[src/rtl/ad9361_burst_gate.sv]
// Triggered burst capture behind the AD9361 packer: keeps a pre-trigger history ring and emits one tlast-framed burst per trigger.
// Define AD9361_BURST_GATE_ANY_CHANNEL_EN to trigger on any of the four channels instead of channel 0 only.

module ad9361_burst_gate #(
    parameter int PRECISION    = 12,
    parameter int PRE_TRIGGER  = 16,
    parameter int BURST_LENGTH = 512,
    parameter int HOLDOFF      = 64
) (
    input  logic                   clk,
    input  logic                   rst_n,
    input  logic                   s_axis_tvalid,
    output logic                   s_axis_tready,
    input  logic [8*PRECISION-1:0] s_axis_tdata,
    input  logic [PRECISION:0]     threshold,
    output logic                   m_axis_tvalid,
    input  logic                   m_axis_tready,
    output logic [8*PRECISION-1:0] m_axis_tdata,
    output logic                   m_axis_tlast,
    output logic                   busy,
    output logic                   trig
);
    localparam int W      = 8 * PRECISION;
    localparam int PTR_W  = $clog2(PRE_TRIGGER);
    localparam int FILL_W = PTR_W + 1;
    localparam int CNT_W  = $clog2(BURST_LENGTH);
    localparam int HOLD_W = (HOLDOFF > 1) ? $clog2(HOLDOFF) : 1;

    localparam logic [FILL_W-1:0] FILL_FULL  = FILL_W'(PRE_TRIGGER);
    localparam logic [FILL_W-1:0] FILL_ARM   = FILL_W'(PRE_TRIGGER - 1);
    localparam logic [CNT_W-1:0]  FLUSH_LAST = CNT_W'(PRE_TRIGGER - 1);
    localparam logic [CNT_W-1:0]  BURST_LAST = CNT_W'(BURST_LENGTH - 1);
    localparam logic [HOLD_W-1:0] HOLD_LAST  = HOLD_W'(HOLDOFF - 1);

    localparam logic [1:0] ST_IDLE   = 2'd0;
    localparam logic [1:0] ST_FLUSH  = 2'd1;
    localparam logic [1:0] ST_STREAM = 2'd2;
    localparam logic [1:0] ST_HOLD   = 2'd3;

    // |x| widened by one bit, so the most negative code maps to 2^(P-1) without saturation.
    function automatic logic [PRECISION:0] mag(input logic [PRECISION-1:0] x);
        logic [PRECISION:0] ext;
        ext = {x[PRECISION-1], x};
        return x[PRECISION-1] ? (~ext + (PRECISION+1)'(1)) : ext;
    endfunction

    // Channel ch occupies lanes 7-2*ch (I) and 6-2*ch (Q).
    function automatic logic [PRECISION:0] chan_metric(input logic [W-1:0] word, input int ch);
        return mag(word[(7-2*ch)*PRECISION +: PRECISION]) + mag(word[(6-2*ch)*PRECISION +: PRECISION]);
    endfunction

    logic trig_hit;
`ifdef AD9361_BURST_GATE_ANY_CHANNEL_EN
    always_comb begin
        trig_hit = 1'b0;
        for (int ch = 0; ch < 4; ch++) begin
            if (chan_metric(s_axis_tdata, ch) >= threshold) trig_hit = 1'b1;
        end
    end
`else
    assign trig_hit = (chan_metric(s_axis_tdata, 0) >= threshold);
`endif

    logic [1:0]        state_q, state_d;
    logic [PTR_W-1:0]  wr_ptr_q, wr_ptr_d, rd_ptr_q, rd_ptr_d;
    logic [FILL_W-1:0] fill_q, fill_d;
    logic [CNT_W-1:0]  cnt_q, cnt_d;
    logic [HOLD_W-1:0] hold_cnt_q, hold_cnt_d;
    logic              m_valid_q, m_valid_d, m_last_q, m_last_d;
    logic [W-1:0]      m_data_q, m_data_d;
    logic              run_q, busy_q, trig_q;
    logic              s_accept, out_free, hist_wr, fire;
    logic [W-1:0]      hist_mem [PRE_TRIGGER];

    // run_q keeps the input closed while reset is held.
    always_comb begin
        s_axis_tready = 1'b0;
        if (run_q) begin
            case (state_q)
                ST_IDLE, ST_HOLD: s_axis_tready = 1'b1;
                ST_STREAM:        s_axis_tready = out_free;
                default:          s_axis_tready = 1'b0;
            endcase
        end
    end

    assign out_free = !m_valid_q || m_axis_tready;
    assign s_accept = s_axis_tvalid && s_axis_tready;
    assign hist_wr  = (state_q == ST_IDLE) && s_accept;
    assign fire     = hist_wr && trig_hit && (threshold != '0) && (fill_q >= FILL_ARM);

    // NOTE: the history ring is not reset; after reset fill_q forces PRE_TRIGGER fresh writes before any read.
    always_ff @(posedge clk) begin
        if (hist_wr) hist_mem[wr_ptr_q] <= s_axis_tdata;
    end

    always_comb begin
        // NOTE: every next-state value defaults to its current value so no branch infers a latch.
        state_d    = state_q;
        wr_ptr_d   = wr_ptr_q;
        rd_ptr_d   = rd_ptr_q;
        fill_d     = fill_q;
        cnt_d      = cnt_q;
        hold_cnt_d = hold_cnt_q;
        m_valid_d  = m_valid_q;
        m_data_d   = m_data_q;
        m_last_d   = m_last_q;

        if (m_valid_q && m_axis_tready) begin
            m_valid_d = 1'b0;
            m_last_d  = 1'b0;
        end

        case (state_q)
            ST_IDLE: begin
                if (s_accept) begin
                    wr_ptr_d = wr_ptr_q + PTR_W'(1);
                    if (fill_q != FILL_FULL) fill_d = fill_q + FILL_W'(1);
                    if (fire) begin
                        state_d  = ST_FLUSH;
                        rd_ptr_d = wr_ptr_q + PTR_W'(1);
                        cnt_d    = '0;
                    end
                end
            end
            ST_FLUSH: begin
                if (out_free) begin
                    m_valid_d = 1'b1;
                    m_data_d  = hist_mem[rd_ptr_q];
                    m_last_d  = 1'b0;
                    rd_ptr_d  = rd_ptr_q + PTR_W'(1);
                    cnt_d     = cnt_q + CNT_W'(1);
                    if (cnt_q == FLUSH_LAST) state_d = ST_STREAM;
                end
            end
            ST_STREAM: begin
                if (s_accept) begin
                    m_valid_d = 1'b1;
                    m_data_d  = s_axis_tdata;
                    m_last_d  = (cnt_q == BURST_LAST);
                    cnt_d     = cnt_q + CNT_W'(1);
                    if (cnt_q == BURST_LAST) begin
                        hold_cnt_d = '0;
                        if (HOLDOFF == 0) begin
                            state_d = ST_IDLE;
                            fill_d  = '0;
                        end else begin
                            state_d = ST_HOLD;
                        end
                    end
                end
            end
            default: begin
                if (s_accept) begin
                    hold_cnt_d = hold_cnt_q + HOLD_W'(1);
                    if (hold_cnt_q == HOLD_LAST) begin
                        state_d = ST_IDLE;
                        fill_d  = '0;
                    end
                end
            end
        endcase
    end

    // NOTE: sequential state uses <= so every flop samples pre-edge values regardless of block order.
    always_ff @(posedge clk or negedge rst_n) begin
        if (!rst_n) begin
            state_q    <= ST_IDLE;
            wr_ptr_q   <= '0;
            rd_ptr_q   <= '0;
            fill_q     <= '0;
            cnt_q      <= '0;
            hold_cnt_q <= '0;
            m_valid_q  <= 1'b0;
            m_data_q   <= '0;
            m_last_q   <= 1'b0;
            run_q      <= 1'b0;
            busy_q     <= 1'b0;
            trig_q     <= 1'b0;
        end else begin
            state_q    <= state_d;
            wr_ptr_q   <= wr_ptr_d;
            rd_ptr_q   <= rd_ptr_d;
            fill_q     <= fill_d;
            cnt_q      <= cnt_d;
            hold_cnt_q <= hold_cnt_d;
            m_valid_q  <= m_valid_d;
            m_data_q   <= m_data_d;
            m_last_q   <= m_last_d;
            run_q      <= 1'b1;
            busy_q     <= (state_d != ST_IDLE);
            trig_q     <= fire;
        end
    end

    assign m_axis_tvalid = m_valid_q;
    assign m_axis_tdata  = m_data_q;
    assign m_axis_tlast  = m_last_q;
    assign busy          = busy_q;
    assign trig          = trig_q;

endmodule

[config.mk]
export PLATFORM = asap7
export DESIGN_NAME = ad9361_burst_gate
export DESIGN_NICKNAME = d
export VERILOG_FILES = /design/src/rtl/ad9361_burst_gate.sv
export SDC_FILE = /design/constraint.sdc
export NUM_CORES = 2
export LEC_CHECK = 0
export BUFFER_PORTS_ARGS = -buffer_cell BUFx4_ASAP7_75t_R
export CAP_MARGIN = 20
export CELL_PAD_IN_SITES_DETAIL_PLACEMENT = 1
export CELL_PAD_IN_SITES_GLOBAL_PLACEMENT = 2
export CORE_ASPECT_RATIO = 0.9
export CORE_MARGIN = 1
export CORE_UTILIZATION = 45
export CORNER = TC
export CTS_CLUSTER_SIZE = 8
export DETAILED_ROUTE_END_ITERATION = 16
export PLACE_DENSITY = 0.94
export SLEW_MARGIN = 40
export SYNTH_ARGS = -nofsm -noshare
export SYNTH_HDL_FRONTEND = slang
export SYNTH_SLANG_ARGS = --single-unit
[constraint.sdc]
# times in ps, capacitances in fF
create_clock -name clk -period 1400 [get_ports clk]
set_clock_uncertainty 15 [all_clocks]
set_input_delay 280 -clock clk [delete_from_list [all_inputs] [get_ports clk]]
set_output_delay 280 -clock clk [all_outputs]
set_load 2 [all_outputs]
=== After elaboration in Yosys (flattened, before gate mapping) ===
Memories as Yosys holds them, arrays and structs flattened.
Index checks and enable logic that the tools add are counted.

* Flip-flop bits (word level): 131
* Latch bits: 0
* Memory bits (writable): 1536
* ROM bits: 0
* Input port bits: 113
* Output and inout port bits: 101
* Word-level logic and storage cells: 108
* Memories kept: 1

{| class="wikitable"
|+ Memory list
! name !! words !! width !! rd ports !! clocked after Yosys merged registers in !! wr ports !! RTL line !! source
|-
| hist_mem || 16 || 96 || 1 || 0 || 1 || 73 || <nowiki>logic [W-1:0] hist_mem [PRE_TRIGGER];</nowiki>
|}

* $add $sub $neg: 8
* Multiply operators: 0
* Divide/modulo/power cells: 0
* Magnitude comparators: 2
* Equal/unequal tests: 13
* Shift operators: 0
* Mux-type cells: 44
* Bitwise operators: 4
* Reduce and logical (&&, ||, !) cells: 24

{| class="wikitable"
|+ Operators with widths
! cell !! number
|-
| $mux W96 || 2
|-
| $pmux W96 S2 || 1
|-
| $mux W9 || 4
|-
| $pmux W9 S3 || 1
|-
| $add A13 B1 Y13 const B || 2
|-
| $mux W13 || 2
|-
| $not A13 Y13 || 2
|-
| $mux W5 || 4
|-
| $mux W6 || 3
|-
| $mux W2 || 8
|-
| $add A13 B13 Y13 || 1
|-
| $ge A13 B13 Y1 || 1
|-
| $reduce_bool A13 Y1 || 1
|-
| $mux W4 || 3
|-
| $pmux W6 S2 || 1
|-
| $ne A2 B2 Y1 const B || 5
|-
| $pmux W5 S2 || 1
|-
| $add A9 B1 Y9 const B || 1
|-
| $eq A9 B4 Y1 const B || 1
|-
| $eq A9 B9 Y1 const B || 1
|-
| $mux W1 || 9
|-
| $add A4 B1 Y4 const B || 2
|-
| $pmux W4 S2 || 1
|-
| $reduce_and A4 Y1 || 2
|-
| 21 further kinds || 36
|}

=== Longest topological paths before layout ===
* Word-level depth: 13
* Depth in mapped cells: 16
* Depth with buffers taken out: 14

=== Worst setup path after synthesis ===
OpenSTA, ideal clock, no wires.

* Kind: input port to flip-flop
* Start point: in s_axis_tdata[83]
* End point: reg cnt_q[2]
* Library setup time: 28.6 ps
* Arrival: 751.2 ps
* Data required time: 1356.4 ps
* Slack: 605.2 ps
* Stages on the path: 16
* Path buffers: 3
* Cells stage by stage: BUFx2 > BUFx2 > NAND2x1 > XNOR2x2 > FAx1 > MAJx2 > MAJx2 > AO221x1 > OA211x2 > OA211x2 > AO221x1 > AO32x1 > AO31x2 > AO21x1 > BUFx3 > OAI21x1

* Word-level cells in the longest chain between the ends: 10

{| class="wikitable"
|+ RTL lines
! element !! RTL line !! source
|-
| from (decl) || 14 || <nowiki>input logic [8*PRECISION-1:0] s_axis_tdata,</nowiki>
|-
| $not A13 Y13 || 44 || <nowiki>return x[PRECISION-1] ? (~ext + (PRECISION+1)'(1)) : ext;</nowiki>
|-
| $add A13 B1 Y13 || 44 ||
|-
| $mux W13 (*) || 44 ||
|-
| $add A13 B13 Y13 (*) || 49 || <nowiki>return mag(word[(7-2*ch)*PRECISION +: PRECISION]) + mag(word[(6-2*ch)*PRECISION +: PRECISION]);</nowiki>
|-
| $ge A13 B13 Y1 (*) || 61 || <nowiki>assign trig_hit = (chan_metric(s_axis_tdata, 0) >= threshold);</nowiki>
|-
| $logic_and A1 B1 Y1 (*) (3 in series) || 90 || <nowiki>assign fire = hist_wr && trig_hit && (threshold != '0) && (fill_q >= FILL_ARM);</nowiki>
|-
| $ne A2 B2 Y1 (no source line) (*) || -- ||
|-
| $reduce_and A5 Y1 (no source line) (*) || -- ||
|-
| to (signal assigned) || 185 || <nowiki>cnt_q <= cnt_d;</nowiki>
|-
| to (decl) || 67 || <nowiki>logic [CNT_W-1:0] cnt_q, cnt_d;</nowiki>
|}

Mark *: on every way between the ends. The rest lies on a longest branch, timed or not.
A chain may end at the register's enable or synchronous reset.

=== Worst setup path in the final report ===
* Start point: in m_axis_tready
* End point: mem hist_mem[9][74] in the netlist's numbering

* Word-level cells in the longest chain between the ends: 7

{| class="wikitable"
|+ RTL lines
! element !! RTL line !! source
|-
| from (decl) || 17 || <nowiki>input logic m_axis_tready,</nowiki>
|-
| $logic_or A1 B1 Y1 || 87 || <nowiki>assign out_free = !m_valid_q || m_axis_tready;</nowiki>
|-
| $pmux W1 S2 || 79 || <nowiki>case (state_q)</nowiki>
|-
| $mux W1 || 78 || <nowiki>if (run_q) begin</nowiki>
|-
| $logic_and A1 B1 Y1 || 88 || <nowiki>assign s_accept = s_axis_tvalid && s_axis_tready;</nowiki>
|-
| $logic_and A1 B1 Y1 || 89 || <nowiki>assign hist_wr = (state_q == ST_IDLE) && s_accept;</nowiki>
|-
| $mux W1 || 94 || <nowiki>if (hist_wr) hist_mem[wr_ptr_q] <= s_axis_tdata;</nowiki>
|-
| $mux W1 (implied by the code) || 94 ||
|-
| to (decl) || 73 ||
|}

No other way between the ends.

==> results.txt <==
highest-count cells in the layout ignoring fill and taps - 2079 x AO21x1, 1560 x NOR2x1, 1536 x DFFHQNx1
Skew-Pair Late Insertion Delay - 128 ps
R2R depth - 11
Core Region - 0.00252 mm2
worst r2r dst - hist_mem[9][74]
RD Place Congestion - 0.550
diode count - 0
number of core rows - 176
placed cell areas - 0.00115 mm2
vias in the first global route - 75400
hold crit path type - flop to flop
Die H - 49.7 um
first-pass GRT wire length - 41700 um
input/output buffers - 213
sum of buffers and inverters on the critical path - 3
IO Count - 214
launch point of the critical path - m_axis_tready
Global Route Usage Sum - 0.117
Crit path largest cell delay - 65 ps
initial core utilization - 0.452
TritonCTS Buffers - 234
CP Capture Type - flop
reg2reg setup slack - 641 ps
final net count - 9115
largest net degree at the start of global routing - 150
critical-path cell list - BUFx4 > OR2x2 > OA211x2 > NAND2x1 > NOR2x1 > AND3x1 > AND2x2 > BUFx6f > BUFx6f > NOR2x1 > AO21x1
DIE AREA - 0.00273 mm2
Max transition margin - 0.271
max-slew violation count - 0
Seq/Total Area, Yosys - 0.437
Max H-tree Level - 4
CTS tree - done
Crit Path Max Fanout - 66
Synth Cell Area - 0.00114 mm2
Yosys cell types - 42
period utilization - 0.544
hold_buf cts - 0
RSZ-0062 raised after global routing - no
Post-DRT Antenna Nets - 0
Critical Path End - hist_mem[9][74]
root buf cell - BUFx16f
startpoint class of the critical path - input port
worst reg2reg startpoint - state_q[0]
fmax - 1310 MHz
share of cells above drive strength 1 - 0.232
Worst Hold Depth - 1
die width - 55.0 um
remaining global-route overflow - 0
PwrDens - 6990 mW/mm2
routed wire length - 27700 um
max_cap viols - 0
Final setup viols - 0
Remaining DRCs - 0
minimum clock period - 761 ps
status - complete, no violations
vias per inst - 8.26
highest-delay cell along the critical path - NOR2x1
peak supply drop - 0.00253 V
Sink Count - 1667
initial DRC count - 1789
vias - 79100
setup_tns - 0 ps
top_reg_cell synth - DFFHQNx1
CP Class - input port to flop
Reg clk slew, reported paths - 12 ps
clock tree buffer depth - 4
Mean Syn Cell Area - 0.126 um2
Worst-Margin Slew - 233 ps
Final Hold Fails - 0
Layout fillers - 15600
area grow syn2layout - 11.7%
most common cell after layout, fill and taps aside - AO21x1
DRT Pass-1 Iters - 7
Critical Path RT - 1490 ps
post-CTS setup buffers - 0
Wirelength per Cell - 2.89 um
crit path DAT - 851 ps
Yosys reg bits - 1667
Leakage Power - 1150 nW
design area - 0.00127 mm2
Mapped Cells - 9060
dpl hpwl - 16000 um
Synth Warn # - 1
Stages on worst setup path - 11
Top delay family on crit path - simple AND/OR/NAND/NOR gates
asr flop ratio synth - 0.0786
post_cts resized - 0
[metrics by stage]
| step | total power, W | util | instances | setup WS [ps] | hold WS [ps] |
|---|---|---|---|---|---|
| after floorplan | 0.00604 | - | 9191 | 605 | 42.0 |
| after global placement | 0.00640 | 0.450 | 9198 | 561 | 43.8 |
| after detailed placement | 0.00651 | 0.455 | 9241 | 544 | 45.4 |
| after CTS | 0.00881 | 0.497 | 9526 | 663 | 45.5 |
| after global routing | 0.00914 | 0.505 | 9580 | 616 | 48.1 |
| final | 0.00888 | 0.505 | 9580 | 639 | 45.3 |
[per-layer routing]
metal / routed length, um / part of all wire / global-route usage
M5: 541 / 0.020 / 0.0165
M4: 2560 / 0.092 / 0.0244
M7: 0 / 0 / 0.000120
M2: 10900 / 0.39 / 0.277
M6: 0 / 0 / 0
M3: 13700 / 0.49 / 0.249
[report_power, final]
group          internal [W]  leakage, nW  switching (W)
registers           0.00269          369       0.000492
logic               0.00195          607        0.00145
clock network       0.00167          170       0.000627
[worst min path at each step]
stage                        from       endpoint  slack (ps)
finish              hold_cnt_q[1]  hold_cnt_q[1]          45
CTS                 hold_cnt_q[1]  hold_cnt_q[1]          45
global placement    hold_cnt_q[1]  hold_cnt_q[1]          44
floorplan           hold_cnt_q[1]  hold_cnt_q[1]          42
detailed placement  hold_cnt_q[1]  hold_cnt_q[1]          45
global route        hold_cnt_q[1]  hold_cnt_q[1]          48
[state kept, by name (all words and copies together), names as in the netlist, 2 cells and up]
register      cells
hist_mem       1536
m_axis_tdata     96
cnt_q             9
hold_cnt_q        6
fill_q            5
rd_ptr_q          4
wr_ptr_q          4
state_q           2
[kinds of logic (layout without fill, tap and decap cells)]
| kind of cell | count (synthesis) | after routing | share of synthesized area |
|---|---|---|---|
| adder cells (fa/ha/maj) | 11 | 11 | 0.00133 |
| buffers and inverters | 1387 | 1246 | 0.0750 |
| AO/OA/AOI/OAI | 2990 | 2990 | 0.252 |
| AND/OR/NAND/NOR | 2960 | 2960 | 0.228 |
| XOR/XNOR | 44 | 44 | 0.00620 |
| other | 1 | 132 | 0.0000384 |
| flip-flops | 1667 | 1667 | 0.437 |
[Yosys cell counts, types with 6 or more instances]
cell type | count | area (um2)
AO21x1 | 2079 | 182
AOI21x1 | 10 | 1.17
OA21x2 | 216 | 22.0
OR4x1 | 13 | 1.33
NAND2x1 | 360 | 31.5
DFFASRHQNx1 | 131 | 49.7
AND4x1 | 6 | 0.612
OA31x2 | 6 | 1.31
MAJx2 | 10 | 1.31
XNOR2x2 | 31 | 4.97
OA211x2 | 557 | 65.0
OR2x2 | 99 | 8.66
OR3x1 | 351 | 30.7
AND3x1 | 95 | 8.31
XOR2x2 | 13 | 2.08
INVx1 | 555 | 24.3
AO32x1 | 6 | 0.700
OAI21x1 | 99 | 11.5
AND2x2 | 463 | 40.5
BUFx2 | 823 | 60.0
DFFHQNx1 | 1536 | 448
NOR2x1 | 1560 | 136
[layout make-up]
| cell class | count | area (um2) | area share |
|---|---|---|---|
| clock inverters | 5 | 1.37 | 0.00108 |
| flip-flops and latches | 1667 | 498 | 0.392 |
| well taps | 530 | 15.5 | 0.0122 |
| inverters | 556 | 24.5 | 0.0193 |
| tie cells | 132 | 5.77 | 0.00454 |
| clock buffers | 280 | 104 | 0.0822 |
| repair buffers | 405 | 66.6 | 0.0525 |
| multi-input cells | 6005 | 555 | 0.437 |
No activity file was read; power rests on OpenSTA's default activity.
